File: src/rtl/reset_sequencer.sv
// Staged reset release sequencer. It holds every domain in reset, then releases the domains
// one at a time. Each domain must return its acknowledge before the next domain is released.
// It also supports a soft re-sequence request, and it latches a fault on an ack timeout.
module reset_sequencer #(
  parameter int unsigned NUM_STAGES  = 4,
  parameter int unsigned HOLD_CYCLES = 16,
  parameter int unsigned STAGE_GAP   = 8,
  parameter int unsigned ACK_TIMEOUT = 1024
) (
  input  logic                  i_clk,
  input  logic                  i_rstn,
  input  logic                  i_soft_rst_req,
  input  logic [NUM_STAGES-1:0] i_stage_ack,
  output logic [NUM_STAGES-1:0] o_rstn_stage,
  output logic                  o_all_ready,
  output logic                  o_busy,
  output logic                  o_timeout,
  output logic [3:0]            o_fault_stage
);

  localparam int unsigned MaxHg  = (HOLD_CYCLES > STAGE_GAP) ? HOLD_CYCLES : STAGE_GAP;
  localparam int unsigned CntMax = (MaxHg > ACK_TIMEOUT) ? MaxHg : ACK_TIMEOUT;
  localparam int unsigned CntW   = $clog2(CntMax + 1);

  localparam logic [CntW-1:0] HoldLast  = CntW'(HOLD_CYCLES - 1);
  localparam logic [CntW-1:0] GapLast   = CntW'(STAGE_GAP);
  localparam logic [CntW-1:0] AckLast   = CntW'(ACK_TIMEOUT - 1);
  localparam logic [3:0]      LastStage = 4'(NUM_STAGES - 1);

  typedef enum logic [2:0] {
    StAssert,
    StHold,
    StRelease,
    StWaitAck,
    StGap,
    StReady,
    StFault
  } state_e;

  state_e                  state_q, state_d;
  logic [CntW-1:0]         cnt_q, cnt_d;
  logic [3:0]              k_q, k_d;
  logic [NUM_STAGES-1:0]   rstn_q, rstn_d;
  logic [NUM_STAGES-1:0]   ack_meta_q, ack_s_q;
  logic [NUM_STAGES-1:0]   stage_sel;
  logic                    ack_k;

  // Two-flop synchronizer for the acks returned by the domains.
  always_ff @(posedge i_clk or negedge i_rstn) begin
    if (!i_rstn) begin
      ack_meta_q <= '0;
      ack_s_q    <= '0;
    end else begin
      ack_meta_q <= i_stage_ack;
      ack_s_q    <= ack_meta_q;
    end
  end

  // One-hot select of the current stage, kept in range for NUM_STAGES < 16.
  always_comb begin
    stage_sel = '0;
    for (int i = 0; i < int'(NUM_STAGES); i++) begin
      stage_sel[i] = (k_q == 4'(i));
    end
  end

  assign ack_k = |(ack_s_q & stage_sel);

  // Sequencer state, counter, stage index and the registered reset outputs.
  always_ff @(posedge i_clk or negedge i_rstn) begin
    if (!i_rstn) begin
      state_q <= StAssert;
      cnt_q   <= '0;
      k_q     <= '0;
      rstn_q  <= '0;
    end else begin
      state_q <= state_d;
      cnt_q   <= cnt_d;
      k_q     <= k_d;
      rstn_q  <= rstn_d;
    end
  end

  // Next-state logic. The soft request overrides every state.
  always_comb begin
    state_d = state_q;
    cnt_d   = cnt_q;
    k_d     = k_q;
    rstn_d  = rstn_q;
    if (i_soft_rst_req) begin
      state_d = StAssert;
      cnt_d   = '0;
      k_d     = '0;
      rstn_d  = '0;
    end else begin
      unique case (state_q)
        StAssert: begin
          cnt_d   = '0;
          k_d     = '0;
          rstn_d  = '0;
          state_d = StHold;
        end
        StHold: begin
          if (cnt_q == HoldLast) begin
            cnt_d   = '0;
            state_d = StRelease;
          end else begin
            cnt_d = cnt_q + 1'b1;
          end
        end
        StRelease: begin
          rstn_d  = rstn_q | stage_sel;
          cnt_d   = '0;
          state_d = StWaitAck;
        end
        StWaitAck: begin
          // The first WAIT_ACK cycle ignores the ack, so the freshly released rstn can reach the
          // domain. An ack on the final counted cycle still beats the timeout.
          if (ack_k && (cnt_q != '0)) begin
            cnt_d   = '0;
            state_d = (k_q == LastStage) ? StReady : StGap;
          end else if (cnt_q == AckLast) begin
            state_d = StFault;
          end else begin
            cnt_d = cnt_q + 1'b1;
          end
        end
        StGap: begin
          if (cnt_q == GapLast) begin
            cnt_d   = '0;
            k_d     = k_q + 1'b1;
            state_d = StRelease;
          end else begin
            cnt_d = cnt_q + 1'b1;
          end
        end
        StReady: begin
          // A domain that drops its ack forces a full re-sequence.
          if (ack_s_q != '1) begin
            rstn_d  = '0;
            state_d = StAssert;
          end
        end
        StFault: begin
          state_d = StFault;
        end
        default: begin
          state_d = StAssert;
        end
      endcase
    end
  end

  assign o_rstn_stage  = rstn_q;
  assign o_all_ready   = (state_q == StReady);
  assign o_busy        = (state_q != StReady) && (state_q != StFault);
  assign o_timeout     = (state_q == StFault);
  assign o_fault_stage = (state_q == StFault) ? k_q : 4'd0;

endmodule

File: config.mk
export PLATFORM = asap7
export DESIGN_NAME = reset_sequencer
export DESIGN_NICKNAME = d
export VERILOG_FILES = /design/src/rtl/reset_sequencer.sv
export SDC_FILE = /design/constraint.sdc
export NUM_CORES = 1
export LEC_CHECK = 0
export ABC_AREA = 1
export BUFFER_PORTS_ARGS = -buffer_cell BUFx2_ASAP7_75t_R
export CORE_MARGIN = 1
export CORE_UTILIZATION = 48
export CORNER = BC
export CTS_CLUSTER_DIAMETER = 10
export DETAILED_ROUTE_END_ITERATION = 8
export PLACE_DENSITY = 0.69
export SYNTH_ARGS = -nofsm -noshare
export SYNTH_HDL_FRONTEND = slang
export SYNTH_SLANG_ARGS = --single-unit
File: constraint.sdc
# times in ps, capacitances in fF
create_clock -name i_clk -period 430 [get_ports i_clk]
set_input_delay 64.5 -clock i_clk [delete_from_list [all_inputs] [get_ports i_clk]]
set_output_delay 64.5 -clock i_clk [all_outputs]
set_load 1 [all_outputs]
==> results of run 1 <==
[through the flow]
step / instances / util (%) / power (mW) / cell area (um^2)
finish: 381 / 56.10 / 0.3531 / 40.31
detailed placement: 373 / 55.14 / 0.2865 / 39.63
floorplan: 300 / - / 0.2630 / 37.30
global placement: 371 / 54.57 / 0.2699 / 39.22
CTS: 381 / 56.10 / 0.3552 / 40.31
global route: 381 / 56.10 / 0.3670 / 40.31
[per-layer routing]
metal	track usage, %	part of all wire (%)
M3	12.22	47
M5	1.538	2.6
M7	0	0
M6	0	0
M2	16.01	44
M4	2.092	5.9
[flip-flops by register name (all words and copies together) (netlist names)]
name / flops
k_q: 4
ack_s_q: 4
ack_meta_q: 4
cnt_q: 11
o_rstn_stage: 4
state_q: 3
[power breakdown]
group          total (mW)  internal [mW]  leakage [nW]  switching [mW]
Combinational       0.182         0.0614          17.8           0.120
Sequential          0.102         0.0841          3.18          0.0182
Clock              0.0689         0.0286         0.468          0.0403
[cell type report]
type | count | area (um^2)
clock buffer | 6 | 0.5395
clock inverter | 2 | 0.1458
fill | 396 | 31.55
inverter | 42 | 1.939
multi-input combinational | 190 | 21.55
sequential | 30 | 11.37
tap | 62 | 1.808
tie | 30 | 1.312
timing repair buffer | 19 | 1.648
[kinds of logic after synthesis]
logic type | after synthesis
and+or+nand+nor | 146
buffers and inverters | 50
AOI/OAI and AO/OA | 38
DFF | 30
xor gates and xnor gates | 6
other | 1
[critical path, delay by kind of cell (launching register included)]
family	cells	cell delay, ps
AO/OA/AOI/OAI	2	56
buffers and inverters	2	40
flip-flops	1	71
AND/OR/NAND/NOR	6	68
[worst max-delay path by stage]
stage                              start  endpoint  slack, ps  cells after the start
final                             k_q[1]  cnt_q[4]        178                     10
after global routing              k_q[1]  cnt_q[5]        169                      9
after CTS                         k_q[1]  cnt_q[0]        178                     10
after detailed placement        cnt_q[0]  cnt_q[4]        182                      9
after global placement          cnt_q[0]  cnt_q[9]        164                      8
after floorplan           i_soft_rst_req    k_q[0]        219                      8
[synth_stat cells]
| library cell | count |
|---|---|
| TIEHIx1 | 1 |
| OAI22x1 | 2 |
| OR3x1 | 2 |
| NAND2x1 | 44 |
| OA211x2 | 1 |
| AND4x1 | 1 |
| XOR2x2 | 6 |
| AND3x2 | 2 |
| AND3x1 | 12 |
| NAND3x1 | 6 |
| AND2x2 | 5 |
| NAND2x2 | 27 |
| INVx3 | 1 |
| BUFx6f | 3 |
| NOR2x2 | 13 |
| DFFASRHQNx1 | 30 |
| BUFx10 | 1 |
| OAI21x1 | 16 |
| NOR2x1 | 25 |
| AOI211x1 | 1 |
| OA21x2 | 3 |
| BUFx2 | 3 |
| AO21x1 | 6 |
| INVx1 | 36 |
| NOR3x1 | 6 |
| NOR3x2 | 1 |
| AOI21x1 | 9 |
| INVx2 | 5 |
| OR4x1 | 2 |
| BUFx12f | 1 |
==> metrics.yaml, run 1 <==
critPathMaxStageDelay_ps: 71
cp.arrival_ps: 277
total_leakage_power_nw: 21.49
grt_max_degree: 31
r2r_cells: 10
antenna_cells: 0
syn2layout_area_growth_pct: 11.90
rsz0062_at_grt: "no"
drv_cap: 0
portBuffers: 17
ctsHoldBuffers: 0
dr_wl_m4_um: 32
synth_comb_area_leader: "simple AND/OR/NAND/NOR gates"
final-hold-violation-count: 0
cts_buffers: 5
synth_warnings: 1
cp.required_ps: 454
dieHeight_um: 10.66
drtIter0Drc: 25
h-tree-depth: 2
drt_pre_antenna_iters: 3
m2_length_um: 239
worstPathCellList: "NOR2x2, INVx2, NOR3x1, NOR2x1, NAND2x1, AOI21x1, AOI21x1, BUFx6f, NAND2x2, NAND2x2"
final_layout_size_suffix_gt1_share_pct: 28.53
min_from: "i_stage_ack[3]"
routed_via_density: 5.732
r2r-start: "k_q[1]"
crit_slowest_cell: "DFFASRHQNx1"
skew_ps: 3.840
syn_area_um2: 36.03
worst_r2r_endpoint: "cnt_q[4]"
hold_end: "ack_meta_q[3]"
netlist.area_leader.share_pct: 31.57
track_usage_pct: 6.502
grt_pass1_wl_um: 952
hold_ws_ps: 22.82
remaining_drc_errors: 0
io_pins: 18
hold_depth: 1
synth_compound_area_share_pct: 12.02
synth-xor-area-share_pct: 2.671
min_path_type: "in -> reg"
synthSimpleGateAreaFrac_pct: 45.12
clockBufferDepth: 2
start_util_pct: 50.13
end_kind: "register"
period_minus_slack_ps: 252.5
design.core.area_um2: 71.86
yosysTopAreaCell: "DFFASRHQNx1"
cp_max_fo: 6
post-cts-setup-buffers: 0
place_hpwl_um: 427.2
avgSynthCellArea_um2: 0.1329
relSlewSlack_pct: 69.10
critical_path_class: "reg -> reg"
rows: 31
globalplace.congestion: 0.5312
report.final.slew_viol_count: 0
setup_ws_ps: 177.5
clockRootBuffer: "BUFx2"
syn_inst: 271
fmax_mhz: 3961
antenna_left: 0
status: "completed"
ys_seq_area_share_pct: 31.57
synth_seq_cells: 30
power_density_nw_per_um2: 8758
avgRoutedWirePerCell_um: 1.428
timing.setup.tns_ps: 0
final_nets: 325
finalSetupViolCount: 0
tightest_slew_ps: 98.89
vias: 2184
rrSetupSlack_ps: 178
clk_pin_slew_ps: 24
routed_wirelength_um: 544
clock_latency_ps: 38
mostFrequentLayoutCells: "44 x NAND2x1, 36 x INVx1, 30 x DFFASRHQNx1, 30 x TIEHIx1, 27 x NAND2x2"
final_common_cell: "NAND2x1"
post-place-ws_ps: 182.1
grt_pass1_vias: 2103
dieArea_um2: 113.7
wl_m3_um: 258
overflow: 0
die_x_um: 10.66
cts.sinks: 30
peakVddDrop_mv: 2.238
setup.worst_path.start_class: "register"
cts_tree: "built"
synthTopCellsByArea: "DFFASRHQNx1 32%, NAND2x2 11%, NAND2x1 11%"
fin_crit_sh_pct: 58.72
synthAdderAreaFrac_pct: 0
synth.distinct_cells: 30
cts_resized: 0
(Power assumes the default switching activity.)
==> run 2: changes to the inputs <==
ABC_AREA = 0   (was 1)
PLACE_DENSITY = 0.72   (was 0.69)
clock period = 210 ps   (was 430 ps; I/O delays follow)
==> run 2 against run 1 <==
Sequential power is 73% higher. Critical path depth down 4. Clock-buffer cell count is the same. Via count down 1.7%. Highest routed layer unchanged.
==> metrics.yaml, run 2 <==
final_nets: 299  # was 325
top_usage_layer: "M2"  # unchanged
yosysTopAreaCell: "DFFASRHQNx1"  # unchanged
cp_max_fo: 8  # was 6
start_util_pct: 50.03  # was 50.13%
cp.arrival_ps: 243  # was 277 ps
critPathMaxStageDelay_ps: 55  # was 71 ps
crit_slowest_cell: "DFFASRHQNx1"  # unchanged
avgRoutedWirePerCell_um: 1.507  # was 1.428 um
period_minus_slack_ps: 209.3  # was 252.5 ps
largest_register_ff_count: 11  # unchanged
drtIter0Drc: 45  # was 25
synth_warnings: 1  # unchanged
min_path_type: "in -> async"  # was in -> reg
synthTopCellsByArea: "DFFASRHQNx1 42%, AND2x2 4.8%, NOR2x1 4.8%"  # was DFFASRHQNx1 32%, NAND2x2 11%, NAND2x1 11%
relSlewSlack_pct: 69.76  # was 69.10%
synth-xor-area-share_pct: 0.5901  # was 2.671%
overflow: 0  # unchanged
synth_top_flop_cell: "DFFASRHQNx1"  # unchanged
remaining_drc_errors: 0  # unchanged
peakVddDrop_mv: 4.178  # was 2.238 mV
grt_max_degree: 31  # unchanged
fin_cells: 347  # was 381
mostFrequentLayoutCells: "40 x BUFx3, 30 x DFFASRHQNx1, 30 x TIEHIx1, 30 x BUFx2, 23 x INVx1"  # was 44 x NAND2x1, 36 x INVx1, 30 x DFFASRHQNx1, 30 x TIEHIx1, 27 x NAND2x2
synthSimpleGateAreaFrac_pct: 26.23  # was 45.12%
dieHeight_um: 9.524  # was 10.66 um
antenna_left: 0  # unchanged
critical_path_class: "reg -> reg"  # unchanged
vias: 2147  # was 2184
clockRootBuffer: "BUFx2"  # unchanged
fillCellCount: 301  # was 396
yosys-top-cells-count: "30 x DFFASRHQNx1, 26 x INVx1, 15 x AND2x2, 15 x NOR2x1, 13 x AO21x1"  # was 44 x NAND2x1, 36 x INVx1, 30 x DFFASRHQNx1
cp_common_cell: "AO221x2"
cts.sinks: 30  # unchanged
rsz0062_at_grt: "yes"  # was no
top_register: "cnt_q"  # unchanged
die_x_um: 9.524  # was 10.66 um
syn2layout_area_growth_pct: 31.17  # was 11.90%
grt_use_m4_pct: 2.389  # was 2.092%
h-tree-depth: 2  # unchanged
ys_seq_area_share_pct: 41.85  # was 31.57%
syn_inst: 196  # was 271
routed_wirelength_um: 523  # was 544 um
grt_pass1_wl_um: 845  # was 952 um
track_usage_pct: 7.354  # was 6.502%
synth_compound_area_share_pct: 23.61  # was 12.02%
cp.required_ps: 244  # was 454 ps
cts_buffers: 5  # unchanged
async_reset_ff_share_pct: 100.0  # unchanged
multi_input_area_um2: 13.76  # was 21.55 um^2
skew_ps: 3.309  # was 3.840 ps
antenna_cells: 0  # unchanged
drv_cap: 0  # unchanged
synth.distinct_cells: 36  # was 30
total_leakage_power_nw: 20.99  # was 21.49 nW
clockBufferDepth: 2  # unchanged
final_layout_size_suffix_gt1_share_pct: 40.96  # was 28.53%
regArea_um2: 11.37  # unchanged
finalSetupViolCount: 0  # unchanged
final-hold-violation-count: 0  # unchanged
tightest_slew_ps: 96.75  # was 98.89 ps
avgSynthCellArea_um2: 0.1387  # was 0.1329 um^2
fin_crit_sh_pct: 99.67  # was 58.72%
portBuffers: 17  # unchanged
cts_tree: "built"  # unchanged
stdcell_area_um2: 35.65  # was 40.31 um^2
synthAdderAreaFrac_pct: 0  # unchanged
io_pins: 18  # unchanged
fmax_mhz: 4778  # was 3961 MHz
m2_usage_pct: 17.51  # was 16.01%
final_common_cell: "BUFx3"  # was NAND2x1
end_kind: "register"  # unchanged
grt_pass1_vias: 1919  # was 2103
report.final.slew_viol_count: 0  # unchanged
routed_via_density: 6.187  # was 5.732
netlist.area_leader.share_pct: 41.85  # was 31.57%
clk_pin_slew_ps: 23  # was 24 ps
worstPathCellList: "BUFx3, AO211x2, AO221x2, AO22x2, OA211x2, AO221x2"  # was NOR2x2, INVx2, NOR3x1, NOR2x1, NAND2x1, AOI21x1, AOI21x1, BUFx6f, NAND2x2, NAND2x2
power_density_nw_per_um2: 17830  # was 8758 nW/um^2
rows: 27  # was 31
design.core.area_um2: 54.33  # was 71.86 um^2
synth_seq_cells: 30  # unchanged
clock_latency_ps: 38  # about the same
dieArea_um2: 90.71  # was 113.7 um^2
status: "completed"  # unchanged
globalplace.congestion: 0.5229  # was 0.5312
synth_comb_area_leader: "simple AND/OR/NAND/NOR gates"  # unchanged
syn_area_um2: 27.18  # was 36.03 um^2
path_delay_family: "compound AO/OA/AOI/OAI gates"  # was flip-flops
synth_most_common_cell: "DFFASRHQNx1"  # was NAND2x1
place_area_um2: 33.02  # was 39.63 um^2
setup.worst_path.start_class: "register"  # unchanged
place_hpwl_um: 383.8  # was 427.2 um
drt_pre_antenna_iters: 3  # unchanged
crit_buf_inv: 1  # was 2
hold_ws_ps: 4.316  # was 22.82 ps
placedCellCount: 318  # was 373
use_m3_pct: 13.90  # was 12.22%
-- run 2: path summary, 6_finish.rpt --
path                       slack, ps  cells past startpoint           start            end
max                              0.7                      6          k_q[1]       cnt_q[2]
min                                4                      1          i_rstn  ack_meta_q[2]
max reg2reg                      0.7                      6          k_q[1]       cnt_q[2]
min reg2reg                       29                      1   ack_meta_q[3]     ack_s_q[3]
max in group asynchronous        181                      1          i_rstn     state_q[1]
min in group i_clk                14                      3  i_stage_ack[0]  ack_meta_q[0]
-- run 2: through the flow --
step	total power, mW	setup WS [ps]	setup TNS (ps)	util, %
finish	0.6355	0.6863	0	65.62
global placement	0.4703	-3.543	-4.443	60.79
global route	0.6567	-3.138	-14.80	65.62
detailed placement	0.4706	-6.387	-18.60	60.79
CTS	0.6192	0.6901	0	63.45
floorplan	0.4075	-8.821	-27.11	-
-- run 2: logic make-up after synthesis --
logic type,count (synthesis)
and+or+nand+nor,77
DFF,30
buffers and inverters,34
other,1
xor gates and xnor gates,1
AOI/OAI and AO/OA,53
-- run 2: layout make-up --
| type | count | area share [%] |
|---|---|---|
| flip-flops and latches | 30 | 31.90 |
| inverters | 26 | 3.313 |
| well taps | 54 | 4.417 |
| clock inverters | 2 | 0.4090 |
| multi-input cells | 131 | 38.61 |
| repair buffers | 68 | 16.16 |
| tie cells | 30 | 3.681 |
| clock buffers | 6 | 1.513 |
-- run 2: metal layers --
metal	vias to the layer above	wire, um
M5	0	12
M7	-	0
M2	1155	197
M1	840	-
M3	136	250
M4	16	62
M6	0	0
-- run 2: worst register-to-register path, stage delays in order (launching register included) --
cell,delay [ps]
DFFASRHQNx1,55
BUFx3,20
AO211x2,16
AO221x2,35
AO22x2,27
OA211x2,28
AO221x2,25
-- run 2: timing repair --
action / in CTS / in global routing
resized for setup: 4 / 4
setup endpoints to repair: 12 / 9
setup buffers: 4 / 10
hold buffers: 4 / 4
pin swaps: 5 / 7
endpoints found under the hold margin: 4 / 4
-- run 2: report_power, final --
part | internal [mW] | switching (mW) | leakage (nW) | total, mW
Clock | 0.0584 | 0.0788 | 0.468 | 0.137
Combinational | 0.162 | 0.160 | 17.3 | 0.322
Sequential | 0.165 | 0.0113 | 3.19 | 0.176
==> run 3: changes to the inputs <==
clock period = 180 ps   (was 210 ps; I/O delays follow)
==> run 3 against run 2 <==
Sequential share of layout area fell by 2.2 points. First-iteration DRC count shrank 56%. Largest cell class unchanged. Clock power grew 7%. Register-to-register slack worse by 30 ps. Highest routed layer unchanged. Critical endpoint unchanged. The flow now finishes with violations (setup timing). Worst setup slack worse by 30 ps.
==> metrics.yaml, run 3 (synthesis gave the netlist of run 2 again) <==
critical_path_class: "reg -> reg"  # unchanged
end_kind: "register"  # unchanged
drt_pre_antenna_iters: 4  # was 3
cp.arrival_ps: 244  # was 243 ps
cts.sinks: 30  # unchanged
grt_pass1_vias: 2162  # was 1919
tightest_slew_ps: 98.23  # was 96.75 ps
violations: "setup timing"
dieHeight_um: 9.524  # unchanged
cp.required_ps: 215  # was 244 ps
drv_cap: 0  # unchanged
vias: 2258  # was 2147
setup.worst_path.end: "cnt_q[2]"  # unchanged
track_usage_pct: 8.667  # was 7.354%
h-tree-depth: 2  # unchanged
final-hold-violation-count: 0  # unchanged
wl_m3_um: 292  # was 250 um
m2_length_um: 203  # was 197 um
rsz0062_at_grt: "yes"  # unchanged
final_layout_size_suffix_gt1_share_pct: 45.94  # was 40.96%
setup.worst_path.start_class: "register"  # unchanged
multi_input_area_um2: 13.87  # was 13.76 um^2
routed_wirelength_um: 581  # was 523 um
globalplace.congestion: 0.5184  # was 0.5229
period_minus_slack_ps: 209.1  # was 209.3 ps
syn2layout_area_growth_pct: 40.88  # was 31.17%
dr_wl_m4_um: 71  # was 62 um
post-route-util_pct: 70.48  # was 65.62%
clk_pin_slew_ps: 23  # about the same
largest_register_ff_count: 11  # unchanged
path_depth: 6  # unchanged
rows: 27  # unchanged
startpoint: "k_q[0]"  # was k_q[1]
dieArea_um2: 90.71  # unchanged
clockRootBuffer: "BUFx2"  # unchanged
grt_max_degree: 31  # unchanged
clockBufferDepth: 2  # unchanged
setup_ws_ps: -29.13  # was 0.6863 ps
crit_buf_inv: 0  # was 1
start_util_pct: 50.03  # unchanged
cts_tree: "built"  # unchanged
overflow: 0  # unchanged
path_delay_family: "compound AO/OA/AOI/OAI gates"  # unchanged
clock_latency_ps: 38  # about the same
cts_buffers: 5  # unchanged
avgRoutedWirePerCell_um: 1.553  # was 1.507 um
r2r-start: "k_q[0]"  # was k_q[1]
total_leakage_power_nw: 24.40  # was 20.99 nW
antenna_left: 0  # unchanged
status: "complete, but fails checks"  # was completed
final_nets: 326  # was 299
grt_pass1_wl_um: 985  # was 845 um
critPathMaxStageDelay_ps: 54  # was 55 ps
cp_max_fo: 7  # was 8
remaining_drc_errors: 0  # unchanged
portBuffers: 17  # unchanged
min_path_type: "in -> reg"  # was in -> async
rrSetupSlack_ps: -29  # was 0.7 ps
crit_slowest_cell: "DFFASRHQNx1"  # unchanged
fmax_mhz: 4782  # was 4778 MHz
cp_common_cell: "AO221x2"  # unchanged
drtIter0Drc: 20  # was 45
relSlewSlack_pct: 69.30  # was 69.76%
finalSetupViolCount: 28  # was 0
r2r_cells: 6  # unchanged
top_register: "cnt_q"  # unchanged
final_common_cell: "BUFx3"  # unchanged
design.core.area_um2: 54.33  # unchanged
fillCellCount: 290  # was 301
place_hpwl_um: 409.5  # was 383.8 um
regArea_um2: 11.37  # unchanged
io_pins: 18  # unchanged
routed_via_density: 6.037  # was 6.187
antenna_cells: 0  # unchanged
die_x_um: 9.524  # unchanged
peakVddDrop_mv: 4.505  # was 4.178 mV
worst_r2r_endpoint: "cnt_q[2]"  # unchanged
mostFrequentLayoutCells: "72 x BUFx3, 30 x DFFASRHQNx1, 30 x TIEHIx1"  # was 40 x BUFx3, 30 x DFFASRHQNx1, 30 x TIEHIx1, 30 x BUFx2, 23 x INVx1
post-place-ws_ps: -41.72  # was -6.387 ps
worstPathCellList: "AND2x2, AO211x2, AO221x2, AO22x2, OA211x2, AO221x2"  # was BUFx3, AO211x2, AO221x2, AO22x2, OA211x2, AO221x2
power_density_nw_per_um2: 20750  # was 17830 nW/um^2
fin_crit_sh_pct: 116.2  # was 99.67%
skew_ps: 3.377  # was 3.309 ps
report.final.slew_viol_count: 0  # unchanged
[run 3: changes by cell type in the layout (fill, tap and decap cells not counted), sizes merged]
cell	delta
INV	+1
BUF	+26
[run 3: through the flow]
stage	total power, mW	cells	cell area (um^2)	hold slack, ps	setup TNS, ps
final	0.7943	374	38.29	8.863	-455.3
after global routing	0.8200	374	38.29	5.725	-588.7
after CTS	0.7782	371	37.92	1.432	-410.9
after detailed placement	0.5581	332	34.22	28.19	-463.1
after global placement	0.5576	332	34.22	28.06	-425.4
after floorplan	0.4787	225	28.52	10.10	-360.5
[run 3: worst min-delay path: stages]
cell	delay, ps
BUFx2	10
BUFx2	12
BUFx2	12
[run 3: what timing repair did]
| item | in CTS | in global routing |
|---|---|---|
| hold buffers | 8 | 1 |
| pin swaps | 17 | 18 |
| resized for setup | 16 | 2 |
| setup buffers | 23 | 2 |
| endpoints found under the hold margin | 4 | 2 |
| endpoints found under the setup margin | 28 | 29 |
| gates cloned | 0 | 0 |
[run 3: final cells by class]
class | instances | area share (%)
tap | 54 | 4.113
multi-input combinational | 131 | 36.21
sequential | 30 | 29.70
tie | 30 | 3.427
inverter | 26 | 3.046
timing repair buffer | 95 | 21.90
clock inverter | 3 | 0.6474
clock buffer | 5 | 0.9520
[run 3: worst min-delay path by stage]
| stage | start | end | slack, ps | depth (start not counted) |
|---|---|---|---|---|
| 2_1_floorplan | i_rstn | ack_meta_q[0] | 10 | 0 |
| 3_3_place_gp | i_stage_ack[1] | ack_meta_q[1] | 28 | 1 |
| 3_5_place_dp | i_stage_ack[3] | ack_meta_q[3] | 28 | 1 |
| 4_1_cts | i_rstn | ack_meta_q[2] | 1 | 1 |
| 5_1_grt | i_stage_ack[0] | ack_meta_q[0] | 6 | 3 |
| 6_report | i_stage_ack[0] | ack_meta_q[0] | 9 | 3 |
[run 3: metal layers]
layer / up-vias / track usage (%) / share of wire [%]
M1: 894 / - / -
M2: 1197 / 19.15 / 35
M3: 153 / 18.00 / 50
M4: 14 / 2.480 / 12
M5: 0 / 2.447 / 2.4
M6: 0 / 0 / 0
M7: - / 0 / 0
[run 3: report_power, final]
part	internal [mW]	leakage (nW)	switching [mW]
registers	0.192	3.19	0.0134
logic	0.235	20.8	0.207
clock network	0.0476	0.397	0.0994
total	0.475	24.4	0.319
